--- config.mk ---
export PLATFORM = asap7
export DESIGN_NAME = change_dispenser
export DESIGN_NICKNAME = d
export VERILOG_FILES = /design/src/rtl/change_dispenser_pkg.sv /design/src/rtl/change_dispenser_ack_timer.sv /design/src/rtl/change_dispenser.sv
export SDC_FILE = /design/constraint.sdc
export NUM_CORES = 1
export LEC_CHECK = 0
export BUFFER_PORTS_ARGS = -buffer_cell BUFx4_ASAP7_75t_R
export CAP_MARGIN = 10
export CORE_UTILIZATION = 61
export CORNER = WC
export DETAILED_ROUTE_END_ITERATION = 12
export PLACE_DENSITY_LB_ADDON = 0.05
export SYNTH_ARGS = -nofsm -noshare
export SYNTH_HDL_FRONTEND = slang
export SYNTH_HIERARCHICAL = 1
export SYNTH_MINIMUM_KEEP_SIZE = 0
export SYNTH_SLANG_ARGS = --single-unit
export TNS_END_PERCENT = 5
--- constraint.sdc ---
# times in ps, capacitances in fF
create_clock -name clk -period 925 [get_ports clk]
set_input_delay 92.5 -clock clk [delete_from_list [all_inputs] [get_ports clk]]
set_output_delay 92.5 -clock clk [all_outputs]
set_load 2 [all_outputs]
--- src/rtl/change_dispenser_pkg.sv ---
// Shared definitions for the vending change path: FSM state encoding,
// fault codes and the 5-unit change encoding used by both the
// coin-accepting FSM and the change dispenser.
package change_dispenser_pkg;

    // Dispenser FSM states
    typedef enum logic [2:0] {
        ST_IDLE    = 3'd0,
        ST_DROP    = 3'd1,
        ST_SELECT  = 3'd2,
        ST_EJ_TEN  = 3'd3,
        ST_EJ_FIVE = 3'd4,
        ST_GAP     = 3'd5,
        ST_FAULT   = 3'd6
    } state_t;

    // Sticky fault causes reported on fault_code
    typedef enum logic [1:0] {
        FC_NONE    = 2'b00,
        FC_SHORT   = 2'b01,
        FC_JAM     = 2'b10,
        FC_OVERRUN = 2'b11
    } fault_code_t;

    // Change owed, counted in 5-units (bit2 = 20, bit1 = 10, bit0 = 5)
    localparam int CHG_W = 3;
    typedef logic [CHG_W-1:0] change_t;

    localparam change_t FIVE_UNITS = 3'd1;
    localparam change_t TEN_UNITS  = 3'd2;

    // True while a vend transaction is in flight (a new vend here is an overrun)
    function automatic logic is_dispensing(input state_t s);
        return (s != ST_IDLE) && (s != ST_FAULT);
    endfunction

endpackage

--- src/rtl/change_dispenser_ack_timer.sv ---
// Hopper acknowledge watchdog. The count restarts in the first cycle of
// every wait state (start high) and expired flags the cycle in which the
// ACK_TIMEOUT-th consecutive cycle without the awaited ack level ends.
module ack_timer
    import change_dispenser_pkg::*;
#(
    parameter int ACK_TIMEOUT = 255
) (
    input  logic clk,
    input  logic rst,
    input  logic start,
    input  logic ack,
    output logic expired
);

    localparam int CNT_W = (ACK_TIMEOUT < 2) ? 1 : $clog2(ACK_TIMEOUT + 1);
    localparam logic [CNT_W-1:0] LIMIT = CNT_W'(ACK_TIMEOUT - 1);

    logic [CNT_W-1:0] r_cnt;
    logic [CNT_W-1:0] w_cnt;

    // A start cycle counts as cycle zero of the new wait
    assign w_cnt   = start ? '0 : r_cnt;
    assign expired = !ack && (w_cnt >= LIMIT);

    // Saturating cycle counter for the current wait state
    always_ff @(posedge clk or posedge rst) begin
        if (rst) begin
            r_cnt <= '0;
        end else if (w_cnt < LIMIT) begin
            r_cnt <= w_cnt + CNT_W'(1);
        end else begin
            r_cnt <= w_cnt;
        end
    end

endmodule

--- src/rtl/change_dispenser.sv ---
// Change dispenser: releases the drink, then pays out the change owed
// using ten-coins first and five-coins second, handshaking each coin with
// the shared hopper acknowledge. Short change, hopper jams and overlapping
// vend requests end in a sticky FAULT state cleared by clr_fault.
module change_dispenser
    import change_dispenser_pkg::*;
#(
    parameter int INV_W       = 6,
    parameter int ACK_TIMEOUT = 255
) (
    input  logic             clk,
    input  logic             rst,
    input  logic             vend,
    input  logic [2:0]       change,
    input  logic             hopper_ack,
    input  logic             load,
    input  logic [INV_W-1:0] load_five,
    input  logic [INV_W-1:0] load_ten,
    input  logic             clr_fault,
    output logic             drink,
    output logic             eject_five,
    output logic             eject_ten,
    output logic             busy,
    output logic             exact_change,
    output logic             fault,
    output logic [1:0]       fault_code
);

    state_t           r_state;
    change_t          r_rem;
    logic [INV_W-1:0] r_five_cnt;
    logic [INV_W-1:0] r_ten_cnt;
    logic             r_drink;
    logic             r_ej_five;
    logic             r_ej_ten;
    logic             r_busy;
    logic             r_exact;
    logic             r_fault;
    fault_code_t      r_fault_code;
    logic             r_ovr;
    logic             r_tmr_start;

    logic             w_tmr_ack;
    logic             w_expired;
    logic             w_overrun;
    logic             w_ld_ok;

    // Inventory decrement that holds at zero instead of wrapping
    function automatic logic [INV_W-1:0] sat_dec(input logic [INV_W-1:0] v);
        return (v == '0) ? v : v - 1'b1;
    endfunction

    // In GAP the awaited event is the ack falling; elsewhere it is the ack rising
    assign w_tmr_ack = (r_state == ST_GAP) ? !hopper_ack : hopper_ack;
    assign w_overrun = vend && is_dispensing(r_state);
    assign w_ld_ok   = load && ((r_state == ST_IDLE) || (r_state == ST_FAULT));

    ack_timer #(
        .ACK_TIMEOUT (ACK_TIMEOUT)
    ) u_ack_timer (
        .clk     (clk),
        .rst     (rst),
        .start   (r_tmr_start),
        .ack     (w_tmr_ack),
        .expired (w_expired)
    );

    // Dispenser FSM with inventories and all registered outputs
    always_ff @(posedge clk or posedge rst) begin
        if (rst) begin
            r_state      <= ST_IDLE;
            r_rem        <= '0;
            r_five_cnt   <= '0;
            r_ten_cnt    <= '0;
            r_drink      <= 1'b0;
            r_ej_five    <= 1'b0;
            r_ej_ten     <= 1'b0;
            r_busy       <= 1'b0;
            r_exact      <= 1'b1;
            r_fault      <= 1'b0;
            r_fault_code <= FC_NONE;
            r_ovr        <= 1'b0;
            r_tmr_start  <= 1'b0;
        end else begin
            r_drink     <= 1'b0;
            r_tmr_start <= 1'b0;

            if (w_ld_ok) begin
                r_five_cnt <= load_five;
                r_ten_cnt  <= load_ten;
                r_exact    <= (load_five == '0);
            end

            // A vend during a transaction is flagged now; the FSM parks in
            // FAULT once the current payout has finished.
            if (w_overrun) begin
                r_ovr        <= 1'b1;
                r_fault      <= 1'b1;
                r_fault_code <= FC_OVERRUN;
            end

            case (r_state)
                ST_IDLE: begin
                    if (vend) begin
                        r_rem   <= change;
                        r_state <= ST_DROP;
                        r_drink <= 1'b1;
                        r_busy  <= 1'b1;
                    end
                end

                ST_DROP: begin
                    r_state <= ST_SELECT;
                end

                ST_SELECT: begin
                    if (r_rem == '0) begin
                        if (r_ovr || w_overrun) begin
                            r_state <= ST_FAULT;
                            r_ovr   <= 1'b0;
                        end else begin
                            r_state <= ST_IDLE;
                            r_busy  <= 1'b0;
                        end
                    end else if ((r_rem >= TEN_UNITS) && (r_ten_cnt != '0)) begin
                        r_state     <= ST_EJ_TEN;
                        r_ej_ten    <= 1'b1;
                        r_tmr_start <= 1'b1;
                    end else if ((r_rem >= FIVE_UNITS) && (r_five_cnt != '0)) begin
                        r_state     <= ST_EJ_FIVE;
                        r_ej_five   <= 1'b1;
                        r_tmr_start <= 1'b1;
                    end else begin
                        r_state      <= ST_FAULT;
                        r_rem        <= '0;
                        r_ovr        <= 1'b0;
                        r_fault      <= 1'b1;
                        r_fault_code <= FC_SHORT;
                    end
                end

                ST_EJ_TEN: begin
                    if (hopper_ack) begin
                        r_rem       <= r_rem - TEN_UNITS;
                        r_ten_cnt   <= sat_dec(r_ten_cnt);
                        r_ej_ten    <= 1'b0;
                        r_state     <= ST_GAP;
                        r_tmr_start <= 1'b1;
                    end else if (w_expired) begin
                        r_ej_ten     <= 1'b0;
                        r_state      <= ST_FAULT;
                        r_rem        <= '0;
                        r_ovr        <= 1'b0;
                        r_fault      <= 1'b1;
                        r_fault_code <= FC_JAM;
                    end
                end

                ST_EJ_FIVE: begin
                    if (hopper_ack) begin
                        r_rem       <= r_rem - FIVE_UNITS;
                        r_five_cnt  <= sat_dec(r_five_cnt);
                        r_exact     <= (sat_dec(r_five_cnt) == '0);
                        r_ej_five   <= 1'b0;
                        r_state     <= ST_GAP;
                        r_tmr_start <= 1'b1;
                    end else if (w_expired) begin
                        r_ej_five    <= 1'b0;
                        r_state      <= ST_FAULT;
                        r_rem        <= '0;
                        r_ovr        <= 1'b0;
                        r_fault      <= 1'b1;
                        r_fault_code <= FC_JAM;
                    end
                end

                ST_GAP: begin
                    if (!hopper_ack) begin
                        r_state <= ST_SELECT;
                    end else if (w_expired) begin
                        r_state      <= ST_FAULT;
                        r_rem        <= '0;
                        r_ovr        <= 1'b0;
                        r_fault      <= 1'b1;
                        r_fault_code <= FC_JAM;
                    end
                end

                ST_FAULT: begin
                    r_ej_five <= 1'b0;
                    r_ej_ten  <= 1'b0;
                    r_rem     <= '0;
                    if (clr_fault) begin
                        r_state      <= ST_IDLE;
                        r_busy       <= 1'b0;
                        r_fault      <= 1'b0;
                        r_fault_code <= FC_NONE;
                        r_ovr        <= 1'b0;
                    end
                end

                default: begin
                    r_state   <= ST_IDLE;
                    r_busy    <= 1'b0;
                    r_ej_five <= 1'b0;
                    r_ej_ten  <= 1'b0;
                end
            endcase
        end
    end

    assign drink        = r_drink;
    assign eject_five   = r_ej_five;
    assign eject_ten    = r_ej_ten;
    assign busy         = r_busy;
    assign exact_change = r_exact;
    assign fault        = r_fault;
    assign fault_code   = r_fault_code;

endmodule

# --- Word-level counts from Yosys, hierarchy flattened ---
# Cells that the tools add are included.
# W data, S select, Z words.
word_totals:
  out_inout_bits: 8
  inputBits: 21
  elab_cells: 157
  reg_bits: 36
op_classes:
  mux: 82
  n_eq_ne: 20
  order_cmp: 4
  n_reduce_logical: 29
  bitwise: 3
  n_addsub: 5
ops:
  columns: ["op", "n"]
  rows:
  - ["$mux W3", 16]
  - ["$mux W6", 8]
  - ["$mux W1", 38]
  - ["$pmux W3 S6", 2]
  - ["$logic_not A6 Y1", 4]
  - ["$ne A2 B2 Y1 const B", 10]
  - ["$mux W2", 9]
  - ["$reduce_bool A6 Y1", 3]
  - ["$mux W8", 2]
  - ["$pmux W1 S4", 3]
  - ["$reduce_or A4 Y1", 3]
  - ["$sub A6 B1 Y6 const B", 2]
  - ["$reduce_and A5 Y1", 2]
  - ["$eq A3 B3 Y1 const B", 3]
  - ["$add A8 B1 Y8 const B", 1]
  - ["$ge A8 B8 Y1 const B", 1]
  - ["$lt A8 B8 Y1 const B", 1]
  - ["$pmux W2 S4", 1]
  - ["$eq A3 B2 Y1 const B", 2]
  - ["$logic_and A1 B1 Y1", 6]
  - ["$logic_not A3 Y1", 2]
  - ["$ne A3 B2 Y1 const B", 2]
  - ["$ne A3 B3 Y1 const B", 2]
  - ["$pmux W1 S3", 2]
  - ["other kinds (14)", 18]

# --- Longest topological paths before layout ---
# Gate-level depths: netlist of the first run.
depth:
  depth_word: 8
  ltp_mapped: 10
  mapped_depth_nobuf: 8

# --- By module ---
# The synthesis of the first run kept the hierarchy.
modules_own_cells:
  columns: ["module", "seq_area_each_um2", "n_inst", "area_each_um2", "cells_per_inst"]
  rows:
  - ["change_dispenser", 10.614, 1, 31.376, 248]
  - ["ack_timer", 3.033, 1, 7.042, 45]

# --- Worst setup path after synthesis of the first run ---
# OpenSTA, ideal clock, no wires.
synth_timing:
  path_type: "register to register"
  from: "reg r_state[2]"
  to: "reg r_state[1]"
  path_buffers: 2
  period_less_slack_ps: 517.6
  setup_ps: 11.9
  path_stages_with_launch: 11
  slack_ps: 407.4
  arrival_ps: 505.7
  cell_sequence: "DFFASRHQNx1 INVx1 BUFx2 AND3x1 XNOR2x2 NOR2x1 BUFx2 OA21x2 OA21x2 OR4x1 OA21x2"
synth_via:
  elab_chain_len: 7
  word_cells_on_any_way: 25
  classes_between: "eq/ne: 9; mux: 7; reduce/logical: 9"
synth_rtl:
  columns: ["item", "line", "text"]
  rows:
  - ["start: declaration", "change_dispenser.sv:29", "state_t r_state;"]
  - ["start signal: assignment", "change_dispenser.sv:71", "r_state <= ST_IDLE;"]
  - ["start signal: assignment", "change_dispenser.sv:106", "r_state <= ST_DROP;"]
  - ["start signal: assignment", "change_dispenser.sv:113", "r_state <= ST_SELECT;"]
  - ["$eq A3 B3 Y1 *", "change_dispenser.sv:54", "assign w_tmr_ack = (r_state == ST_GAP) ? !hopper_ack : hopper_ack;"]
  - ["$mux W1 *", "change_dispenser.sv:54", null]
  - ["net w_tmr_ack", "change_dispenser.sv:43", "logic w_tmr_ack;"]
  - ["$logic_not A1 Y1 *", "change_dispenser_ack_timer.sv:24", "assign expired = !ack && (w_cnt >= LIMIT);"]
  - ["$logic_and A1 B1 Y1 *", "change_dispenser_ack_timer.sv:24", null]
  - ["net w_expired", "change_dispenser.sv:44", "logic w_expired;"]
  - ["$mux W3 *", null, null]
  - ["$mux W3 (on tied branches)", null, null]
  - ["$pmux W3 S6 *", "change_dispenser.sv:102", "case (r_state)"]
# Mark *: on every way through the listed nets, which the timed path passes. The rest lies on a longest branch.
# A chain may end at the register's enable or synchronous reset.

# --- Worst setup path after layout of the first run ---
# Same ends and word-level chain as after synthesis.

==> metrics.md, run 1 <==
| Metric | Value |
|---|---|
| Status | finished clean |
| Slowest-stage cell, CP | DFFASRHQNx1 |
| CP Data Required Time | 981 ps |
| Post-Syn Area | 38.4 µm² |
| Crit path kind | flip-flop to flip-flop |
| CP top delay family | flip-flops |
| Total gr overflow | 0 |
| Residual DRC count | 0 |
| Drt initial violations | approximately 100 |
| Clock sinks | 36 |
| Layout cell share with drive strength beyond 1 | about 27% |
| Total Wirelength | 675 µm |
| CP arrival | 672 ps |
| Post-cts sizing count | 0 |
| I/O pin count | 29 |
| Max VDD drop | approximately 1.2 mV |
| Die ar. | 98.7 µm² |
| Port buffer count | 28 |
| Sw power | 0.104 mW |
| Clock skew | approximately 9.7 ps |
| Fin. max-slew vios | 0 |
| Gpl congestion | about 0.60 |
| Comb pwr share | between 50% and 60% |
| Vias/cell | about 7 |
| Worst Reg-to-Reg Cells | 8 |
| Setup bufs post-CTS | 0 |
| Sequential share of power | 33.4% |
| Initial core utilization | roughly 62% |
| Wire length per cell | roughly 1.7 µm |
| Tcrit/Tclk final | between 60% and 70% |
| CP endpoint kind | flip-flop |
| Worst skew pair latency | approximately 80 ps |
| Hold slack | about 36 ps |
| Clk pwr share | 10.0% |
| Yosys warnings | 33 |
| Cts bufs inserted | 5 |
| Total power | 0.246 mW |
| RSZ-0062 raised after global routing | no |
| Core area | between 60 and 70 µm² |
| Register area share after synthesis | between 30% and 40% |
| Root buffer selected by CTS | BUFx2 |
| Setup violators final | 0 |
| Die Wd | a little under 10 µm |
| PD cells | 5630 nW/µm² |
| Placed cells | between 300 and 400 |
| CTS Buffer Depth | 2 |
| Synthesis-to-layout area growth | 13.7% |
| Post-DRT Antenna Nets | 0 |
| Mapped Cells | 293 |
| Crit Path Max Fanout | 15 |
| Most used cell, CP | OA21x2 |
| Net Sw Frac | a little over two fifths |
| Final core occ | between 70% and 80% |
| Vias in the first global route | about 2600 |
| Die Span Y | 9.94 µm |
| Syn avg cell area | roughly 0.13 µm² |
| Critical path launch point type | flip-flop |
| Reg2reg setup slack | between 300 and 400 ps |
| Layout Cells excl Fill | 403 |
| Synth unique cells | 42 |
| CP Cell Sequence | INVx1 > AND3x1 > XNOR2x2 > NOR2x1 > OA21x2 > OA21x2 > OR4x1 > OA21x2 |
| Layout Nets | approximately 370 |
| Site Rows | 29 |
| Final HPWL DP | ~520 µm |
| # Max-Cap Violations | 0 |
| Tmin final | just over 600 ps |
| Hold Fails Final Rpt | 0 |
| Slew HR | 17.4% |
| Static Leakage | roughly 400 nW |
| CTS clock-pin slew for the worst setup and hold paths | between 50 and 60 ps |
| Diodes inserted | 0 |
| Fmax | between 1.5 and 2 GHz |
| Internal power | between 0.1 and 0.15 mW |
| Largest net degree at the start of global routing | 29 |
| #FFs+latches synth | 36 |
| WP buf/inv | 1 |
| R2R Path Start | r_state[2] |
| Post-CTS Hold Fix Bufs | 0 |
| Via count | between 2000 and 3000 |
| GRT Total Usage | under 10% |
| Setup TNS | 0 ps |
| CP peak stage delay | 175 ps |
| R2r endpoint | r_state[1] |
| TritonRoute pass-1 iters | 4 |
| Worst Tran Pin Value | approximately 260 ps |
| First-pass GRT wire length | approximately 1.1 mm |
| Worst hold path type | primary input to asynchronous set/reset pin |
| H-tree depth | 2 |
| CTS tree | built |
[how the worst max path moves through the flow]
stage,cells past startpoint,start,slack [ps],to
after floorplan,10,r_state[2],407,r_state[1]
after global placement,8,r_state[2],321,r_state[1]
after detailed placement,8,r_state[2],315,r_state[1]
after CTS,8,r_state[2],309,r_state[1]
after global routing,8,r_state[2],287,r_state[1]
final,8,r_state[2],310,r_state[1]
[kinds of logic (layout without fill, tap and decap cells)]
logic type	after synthesis	after routing	synth area share, %
other	2	36	0.228
flip-flops	36	36	35.5
AND/OR/NAND/NOR	98	98	24.3
XOR/XNOR	8	8	3.42
buffers and inverters	55	73	8.69
AO/OA/AOI/OAI	94	94	27.9
[Yosys cell counts (all sizes together)]
| master | number | area, µm² |
|---|---|---|
| NAND3 | 2 | 0.321 |
| AOI21 | 8 | 0.933 |
| OR3 | 10 | 0.875 |
| AO221 | 7 | 1.02 |
| OAI21 | 11 | 1.28 |
| OR5 | 2 | 0.233 |
| DFFASRHQN | 36 | 13.6 |
| AO31 | 1 | 0.233 |
| XOR2 | 1 | 0.160 |
| NOR2 | 13 | 1.14 |
| OR2 | 6 | 0.583 |
| AOI211 | 1 | 0.175 |
| TIEHI | 2 | 0.0875 |
| OR4 | 11 | 1.15 |
| INV | 36 | 1.60 |
| AO22 | 2 | 0.262 |
| OA22 | 1 | 0.146 |
| AND5 | 1 | 0.117 |
| AO32 | 5 | 0.583 |
| AND3 | 15 | 1.33 |
| OA33 | 1 | 0.146 |
| OAI22 | 2 | 0.292 |
| BUF | 19 | 1.74 |
| AO222 | 1 | 0.175 |
| NAND2 | 15 | 1.31 |
| AOI22 | 3 | 0.437 |
| OA21 | 19 | 1.94 |
| AO21 | 28 | 2.45 |
| AND4 | 8 | 0.816 |
| XNOR2 | 7 | 1.15 |
| NOR3 | 1 | 0.160 |
| OA211 | 2 | 0.233 |
| AND2 | 14 | 1.28 |
| AOI221 | 2 | 0.408 |
[per-layer routing]
metal / up-vias / share of wire, % / wire length [µm] / track usage (%)
M1: 1099 / - / - / -
M2: 1578 / 37 / 253 / 19.6
M3: 147 / 51 / 346 / 17.4
M4: 24 / 8.1 / 55 / 2.40
M5: 0 / 2.7 / 18 / 2.29
M6: 0 / 0 / 0 / 0
M7: - / 0 / 0 / 0
[state kept, by name (all words and copies together) (netlist names), 2 cells and up]
name / flops
r_rem: 3
u_ack_timer/r_cnt: 8
r_five_cnt: 6
fault_code: 2
r_ten_cnt: 6
r_state: 3
[per-stage QoR]
stage / setup slack (ps) / instance area (µm²)
finish: 310 / 43.7
floorplan: 407 / 39.9
detailed placement: 315 / 42.8
global placement: 321 / 42.8
CTS: 309 / 43.7
global route: 287 / 43.7
[area by class of cell]
class,count,area (µm²)
Fill cell,351,18.1
Multi-Input combinational cell,200,21.3
Tap cell,58,1.69
Clock buffer,7,0.773
Timing Repair Buffer,29,2.93
Inverter,36,1.62
Clock inverter,1,0.102
Tie cell,36,1.57
Sequential cell,36,13.6
[power by group through the flow]
stage / sequential, mW / clock [mW] / combinational [mW]
finish: 0.0822 / 0.0247 / 0.139
global route: 0.0838 / 0.0261 / 0.145
CTS: 0.0819 / 0.0249 / 0.139
detailed placement: 0.0829 / 0 / 0.138
global placement: 0.0827 / 0 / 0.137
floorplan: 0.0712 / 0 / 0.137
[placed cells by master (no fill, tap or decap), types with 13 or more instances in the layout]
cell type | synthesis | routed
BUFx4 | 0 | 28
DFFASRHQNx1 | 36 | 36
INVx1 | 34 | 33
TIEHIx1 | 2 | 36
NOR2x1 | 13 | 13
AND2x2 | 13 | 13
NAND2x1 | 15 | 15
AO21x1 | 28 | 28
OA21x2 | 19 | 19
AND3x1 | 14 | 14
Note: power is estimated with default switching activity, not from simulation.
==> run 2: changes to the inputs <==
Settings changed: ABC_AREA set to 1, CORE_UTILIZATION 61 to 55.
Clock period 925 ps to 560 ps, I/O delays scaled along.
==> run 2 against run 1 <==
Effect of this change:
- synthesized cell count increased by 8.9%
- largest cell class unchanged
- sequential share of layout area fell by 3.3 points
- design area up 12%
- clock power up 44%
- routed wire length is 12% higher
- largest power group unchanged
==> metrics.md, run 2 <==
| Metric | Value |
|---|---|
| Status | finished clean (unchanged) |
| Worst hold path type | primary input to asynchronous set/reset pin (unchanged) |
| Post-cts sizing count | 0 (unchanged) |
| Core area | 75.6 µm² (was 61.7 µm²) |
| Commonest cells in the synthesized netlist | 43 x INVx1, 40 x NOR2x1, 39 x NAND2x1 (was 36 x DFFASRHQNx1, 34 x INVx1, 28 x AO21x1) |
| Largest cells by area after synthesis | DFFASRHQNx1 32%, NOR2x1 8.2%, NAND2x1 8.0% (was DFFASRHQNx1 36%, AO21x1 6.4%, OA21x2 5.0%) |
| Detail Route M4 WL | 67 µm (was 55 µm) |
| GRT Total Usage | 8.66% (was 8.57%) |
| Synth unique cells | 40 (was 42) |
| Crit Path Max Fanout | 7 (was 15) |
| Die ar. | 116 µm² (was 98.7 µm²) |
| Site Rows | 32 (was 29) |
| Worst skew pair latency | 79 ps (was 81 ps) |
| Die Wd | 10.8 µm (was 9.94 µm) |
| Port buffer count | 28 (unchanged) |
| Largest register by flop count | u_ack_timer/r_cnt (unchanged) |
| Commonest non-fill, non-tap cell in the layout | INVx1 |
| I/O pin count | 29 (unchanged) |
| Syn avg cell area | 0.133 µm² (was 0.131 µm²) |
| Die Span Y | 10.8 µm (was 9.94 µm) |
| Tmin final | 522 ps (was 615 ps) |
| Fillers | 461 (was 351) |
| Mapped Cells | 319 (was 293) |
| Vias/cell | 6.38 (was 7.07) |
| CP Data Required Time | 635 ps (was 981 ps) |
| Worst Reg-to-Reg Cells | 11 (was 8) |
| Setup TNS | 0 ps (unchanged) |
| #FFs+latches synth | 36 (unchanged) |
| Most frequent cells in the layout | 41 x INVx1, 40 x NOR2x1, 39 x NAND2x1 (was 36 x DFFASRHQNx1, 36 x TIEHIx1, 33 x INVx1) |
| Post-CTS Hold Fix Bufs | 0 (unchanged) |
| PD cells | 9090 nW/µm² (was 5630 nW/µm²) |
| RSZ-0062 raised after global routing | no (unchanged) |
| Tcrit/Tclk final | 93.2% (was 66.5%) |
| Post-Syn Area | 42.5 µm² (was 38.4 µm²) |
| TritonRoute pass-1 iters | 4 (unchanged) |
| Final HPWL DP | 608 µm (was 517 µm) |
| Critical path launch point type | flip-flop (unchanged) |
| CP top delay family | simple AND/OR/NAND/NOR gates (was flip-flops) |
| Diodes inserted | 0 (unchanged) |
| R2r endpoint | eject_five (was r_state[1]) |
| Max VDD drop | 2.32 mV (was 1.23 mV) |
| Static Leakage | 452 nW (was 412 nW) |
| Crit path kind | flip-flop to flip-flop (unchanged) |
| CTS Buffer Depth | 2 (unchanged) |
| Layout Nets | 410 (was 365) |
| # Max-Cap Violations | 0 (unchanged) |
| Largest regs | u_ack_timer/r_cnt x8, r_five_cnt x6, r_ten_cnt x6 (unchanged) |
| Most numerous cell in the Yosys netlist | INVx1 (was DFFASRHQNx1) |
| WL M2 | 307 µm (was 253 µm) |
| CP arrival | 597 ps (was 672 ps) |
| Hold Fails Final Rpt | 0 (unchanged) |
| Levels on crit path | 11 (was 8) |
| Layout Cells excl Fill | 454 (was 403) |
| Setup violators final | 0 (unchanged) |
| Synthesis-to-layout area growth | 15.0% (was 13.7%) |
| CTS tree | built (unchanged) |
| Total power | 0.445 mW (was 0.246 mW) |
| Root buffer selected by CTS | BUFx2 (unchanged) |
| Via count | 2896 (was 2848) |
| H-tree depth | 2 (unchanged) |
| Vias in the first global route | 2727 (was 2575) |
| Reg2reg setup slack | 38 ps (was 310 ps) |
| Post-DRT Antenna Nets | 0 (unchanged) |
| Yosys warnings | 33 (unchanged) |
| CP endpoint kind | flip-flop (unchanged) |
| Ys flop type | DFFASRHQNx1 (unchanged) |
| Area fraction of the dominant cell type after synthesis | 32.1% (was 35.5%) |
| Initial core utilization | 56.3% (was 62.2%) |
| Total Wirelength | 756 µm (was 675 µm) |
| Clock sinks | 36 (unchanged) |
| FFs w/ async S/R, synth | 100% (unchanged) |
| Gpl congestion | 0.550 (was 0.600) |
| WP buf/inv | 2 (was 1) |
| Slowest-stage cell, CP | DFFASRHQNx1 (unchanged) |
| Max reg flops | 8 (unchanged) |
| Cts bufs inserted | 5 (unchanged) |
| Multi-input logic area | 25.3 µm² (was 21.3 µm²) |
| Sequential cell area | 13.6 µm² (unchanged) |
| CTS clock-pin slew for the worst setup and hold paths | 54 ps (was 60 ps) |
| Clock skew | 7.40 ps (was 9.71 ps) |
| CP Cell Sequence | INVx1 > NOR2x1 > AND2x4 > NAND2x2 > NOR2x1 > INVx2 > NAND2x1 > AO21x1 > NAND2x1 > OA21x2 > AOI21x1 (was INVx1 > AND3x1 > XNOR2x2 > NOR2x1 > OA21x2 > OA21x2 > OR4x1 > OA21x2) |
| Largest net degree at the start of global routing | 29 (unchanged) |
| Yosys top cell by area | DFFASRHQNx1 (unchanged) |
| R2R Path Start | r_tmr_start (was r_state[2]) |
| Fin. max-slew vios | 0 (unchanged) |
| Wire length per cell | 1.67 µm (about the same) |
| Fmax | 1.92 GHz (was 1.63 GHz) |
| Layout cell share with drive strength beyond 1 | 24.9% (was 27.2%) |
| Total gr overflow | 0 (unchanged) |
| Drt initial violations | 72 (was 101) |
| Setup bufs post-CTS | 0 (unchanged) |
| Worst Tran Pin Value | 200 ps (was 264 ps) |
| First-pass GRT wire length | 1.28 mm (was 1.12 mm) |
| Residual DRC count | 0 (unchanged) |
| CP peak stage delay | 95 ps (was 175 ps) |
| M3 routed WL | 360 µm (was 346 µm) |
| Register area share after synthesis | 32.1% (was 35.5%) |
| Placed cells | 446 (was 395) |
| Slew HR | 37.4% (was 17.4%) |
-- run 2: changes by cell type after synthesis, moves of 10 or more --
cell	previous run	this run
AO21x1	28	13
BUFx2	11	1
NAND2x1	15	39
NAND3x1	2	14
NOR2x1	13	40
OAI21x1	11	23
-- run 2: worst register-to-register path, stage by stage (launching register included) --
cell and delay [ps]:
DFFASRHQNx1 95, INVx1 53, NOR2x1 52, AND2x4 49
NAND2x2 37, NOR2x1 44, INVx2 39, NAND2x1 34
AO21x1 47, NAND2x1 19, OA21x2 37, AOI21x1 14
-- run 2: cell type report --
| class | instances | area share (%) |
|---|---|---|
| inverter | 50 | 5.19 |
| clock inverter | 1 | 0.149 |
| sequential | 36 | 27.9 |
| tap | 64 | 3.82 |
| clock buffer | 7 | 1.31 |
| tie | 36 | 3.22 |
| multi-input combinational | 226 | 51.7 |
| timing repair buffer | 34 | 6.74 |
-- run 2: worst max path at each step --
stage                 from            end  slack (ps)
2_1_floorplan   r_state[2]     eject_five          37
3_3_place_gp   r_tmr_start  fault_code[0]          29
3_5_place_dp   r_tmr_start  fault_code[0]          23
4_1_cts        r_tmr_start     eject_five          16
5_1_grt        r_tmr_start     eject_five          17
6_report       r_tmr_start     eject_five          38
-- run 2: through the flow --
step	setup slack, ps	util (%)	hold slack, ps	area (µm²)
floorplan	37.1	-	54.0	44.0
global placement	29.3	63.8	81.3	48.2
detailed placement	22.6	63.8	83.4	48.2
CTS	16.3	64.7	2.80	48.9
global route	17.2	64.7	2.40	48.9
finish	38.2	64.7	4.70	48.9
-- run 2: where the power goes --
group	switching, mW	total [mW]	internal, mW
Clock	0.0206	0.0356	0.0150
Sequential	0.0260	0.121	0.0951
Combinational	0.169	0.288	0.118
Total	0.216	0.445	0.228
-- run 2: logic make-up after synthesis --
family	share of synthesized area, %
buffers and inverters	8.26
xor gates and xnor gates	2.26
AOI/OAI and AO/OA	21.1
other	0.206
DFF	32.1
and+or+nand+nor	36.1
-- run 2: routing by layer --
layer | GRT usage [%] | vias up | part of all wire (%)
M7 | 0 | - | 0
M6 | 0 | 0 | 0
M5 | 2.19 | 0 | 2.6
M4 | 2.60 | 15 | 8.9
M3 | 16.6 | 141 | 48
M2 | 21.1 | 1600 | 41
M1 | - | 1140 | -
==> run 3: changes to the inputs <==
Settings changed: CTS_CLUSTER_DIAMETER set to 10, HOLD_SLACK_MARGIN set to 15.0.
==> run 3 against run 2 <==
Effect of this change:
- non-clock buffer count up 9
- core utilization up 0.87 points
- via count up 1.7%
- total power up 0.19%
- critical path type unchanged
- worst setup slack better by 1.1 ps
- final cell count up 2.0%
- sequential share of layout area down 0.37 points
- largest cell class unchanged
- count of clock-buffer cells in the layout unchanged
==> metrics.md, run 3 (same netlist as run 2, synthesis figures left out) <==
| Metric | Value |
|---|---|
| Root buffer selected by CTS | BUFx2 (unchanged) |
| Worst Reg-to-Reg Cells | 11 (unchanged) |
| Grt M3 use | 16.8% (was 16.6%) |
| M3 routed WL | 371 µm (was 360 µm) |
| Max VDD drop | 2.31 mV (was 2.32 mV) |
| GRT Total Usage | 8.74% (was 8.66%) |
| Crit Path Max Fanout | 7 (unchanged) |
| I/O pin count | 29 (unchanged) |
| Tcrit/Tclk final | 93.0% (was 93.2%) |
| Setup bufs post-CTS | 0 (unchanged) |
| Die Span Y | 10.8 µm (unchanged) |
| Clock skew | 7.23 ps (was 7.40 ps) |
| Layout cell share with drive strength beyond 1 | 26.6% (was 24.9%) |
| PD cells | 8990 nW/µm² (was 9090 nW/µm²) |
| Die Wd | 10.8 µm (unchanged) |
| Setup TNS | 0 ps (unchanged) |
| Layout Cells excl Fill | 463 (was 454) |
| Area of placed instances | 48.2 µm² (unchanged) |
| Gpl congestion | 0.550 (unchanged) |
| Initial core utilization | 56.3% (unchanged) |
| Drt initial violations | 67 (was 72) |
| Most frequent cells in the layout | 41 x INVx1, 40 x NOR2x1, 39 x NAND2x1 (unchanged) |
| Layout Nets | 419 (was 410) |
| Final instance area | 49.6 µm² (was 48.9 µm²) |
| Placed cells | 446 (unchanged) |
| Worst Tran Pin Value | 200 ps (about the same) |
| Status | finished clean (unchanged) |
| Clock sinks | 36 (unchanged) |
| Total Wirelength | 766 µm (was 756 µm) |
| Final core occ | 65.6% (was 64.7%) |
| Core area | 75.6 µm² (unchanged) |
| Slowest-stage cell, CP | DFFASRHQNx1 (unchanged) |
| Levels on crit path | 11 (unchanged) |
| Fmax | 1.92 GHz (about the same) |
| CP peak stage delay | 95 ps (about the same) |
| Crit path kind | flip-flop to flip-flop (unchanged) |
| CTS clock-pin slew for the worst setup and hold paths | 54 ps (about the same) |
| Via count | 2944 (was 2896) |
| Total power | 0.445 mW (about the same) |
| Vias/cell | 6.36 (was 6.38) |
| H-tree depth | 2 (unchanged) |
| Max reg flops | 8 (unchanged) |
| Detail Route M4 WL | 63 µm (was 67 µm) |
| CTS tree | built (unchanged) |
| First-pass GRT wire length | 1.29 mm (was 1.28 mm) |
| Largest register by flop count | u_ack_timer/r_cnt (unchanged) |
| Die ar. | 116 µm² (unchanged) |
| Setup WS post-layout | 39.3 ps (was 38.2 ps) |
| CP Data Required Time | 635 ps (about the same) |
| CTS Buffer Depth | 2 (unchanged) |
| CP endpoint kind | flip-flop (unchanged) |
| Final HPWL DP | 608 µm (unchanged) |
| CP arrival | 595 ps (was 597 ps) |
| Post-DRT Antenna Nets | 0 (unchanged) |
| WP buf/inv | 2 (unchanged) |
| Commonest non-fill, non-tap cell in the layout | INVx1 (unchanged) |
| Setup violators final | 0 (unchanged) |
| Fillers | 457 (was 461) |
| Critical path launch point type | flip-flop (unchanged) |
| Slew HR | 37.5% (was 37.4%) |
| Vias in the first global route | 2735 (was 2727) |
| Tmin final | 521 ps (was 522 ps) |
| Site Rows | 32 (unchanged) |
| Port buffer count | 28 (unchanged) |
| Largest net degree at the start of global routing | 29 (unchanged) |
| Largest regs | u_ack_timer/r_cnt x8, r_five_cnt x6, r_ten_cnt x6 (unchanged) |
| # Max-Cap Violations | 0 (unchanged) |
| Worst skew pair latency | 79 ps (about the same) |
| Hold slack | 21.6 ps (was 4.70 ps) |
| Hold depth | 2 |
| WL M2 | 313 µm (was 307 µm) |
| GR Layer Usage M2 | 21.3% (was 21.1%) |
| Total gr overflow | 0 (unchanged) |
| RSZ-0062 raised after global routing | no (unchanged) |
| CP Cell Sequence | INVx1 > NOR2x1 > AND2x4 > NAND2x2 > NOR2x1 > INVx2 > NAND2x1 > AO21x1 > NAND2x1 > OA21x2 > AOI21x1 (unchanged) |
| Place WS | 22.6 ps (unchanged) |
| Synthesis-to-layout area growth | 16.6% (was 15.0%) |
| Static Leakage | 461 nW (was 452 nW) |
| GRT Max-Usage Layer | M2 (unchanged) |
| Fin. max-slew vios | 0 (unchanged) |
| Residual DRC count | 0 (unchanged) |
| Diodes inserted | 0 (unchanged) |
| TritonRoute pass-1 iters | 3 (was 4) |
| M4 Use GR | 2.57% (was 2.60%) |
| Cts bufs inserted | 5 (unchanged) |
| CP top delay family | simple AND/OR/NAND/NOR gates (unchanged) |
| Hold Fails Final Rpt | 0 (unchanged) |
| Worst hold path type | primary input to flip-flop (was primary input to asynchronous set/reset pin) |
| Wire length per cell | 1.65 µm (was 1.67 µm) |
==> run 3: cell types whose count changed in the layout (fill, tap and decap cells not counted), sizes merged <==
cell	previous run	this run
BUF	41	50
==> run 3: worst register-to-register path: stages, from the launching register on <==
cell         delay (ps)
DFFASRHQNx1          95
INVx1                53
NOR2x1               52
AND2x4               49
NAND2x2              37
NOR2x1               43
INVx2                39
NAND2x1              34
AO21x1               47
NAND2x1              19
OA21x2               37
AOI21x1              14
==> run 3: worst paths after layout <==
path	startpoint	to	slack [ps]
worst max-delay path	r_tmr_start	eject_five	39
worst min-delay path	load_five[5]	r_five_cnt[5]	22
worst max register to register	r_tmr_start	eject_five	39
worst min register to register	u_ack_timer/r_cnt[6]	u_ack_timer/r_cnt[7]	80
max in group asynchronous	rst	exact_change	406
min in group asynchronous	rst	u_ack_timer/r_cnt[2]	31
==> run 3: report_power, final <==
group / internal, mW / switching, mW / total (mW)
registers: 0.0951 / 0.0260 / 0.121
clock network: 0.0150 / 0.0205 / 0.0355
logic: 0.119 / 0.170 / 0.289
==> run 3: layer usage <==
metal | up-vias | share of wire [%]
M5 | 0 | 2.2
M1 | 1158 | -
M3 | 139 | 48
M4 | 15 | 8.2
M2 | 1632 | 41
M6 | 0 | 0
M7 | - | 0
==> run 3: final cells by class <==
class	count	area [µm²]	area share [%]
Clock buffer	7	0.642	1.29
Clock inverter	1	0.0729	0.147
Inverter	50	2.54	5.12
Multi-Input combinational cell	226	25.3	51.0
Sequential cell	36	13.6	27.5
Tap cell	64	1.87	3.76
Tie cell	36	1.57	3.18
Timing Repair Buffer	43	3.95	7.97
==> run 3: what timing repair did <==
item                                    CTS  global route
hold buffers                              5             4
endpoints found under the setup margin    0             3
hold endpoints to repair                 12             4
gates resized for setup                   0             1
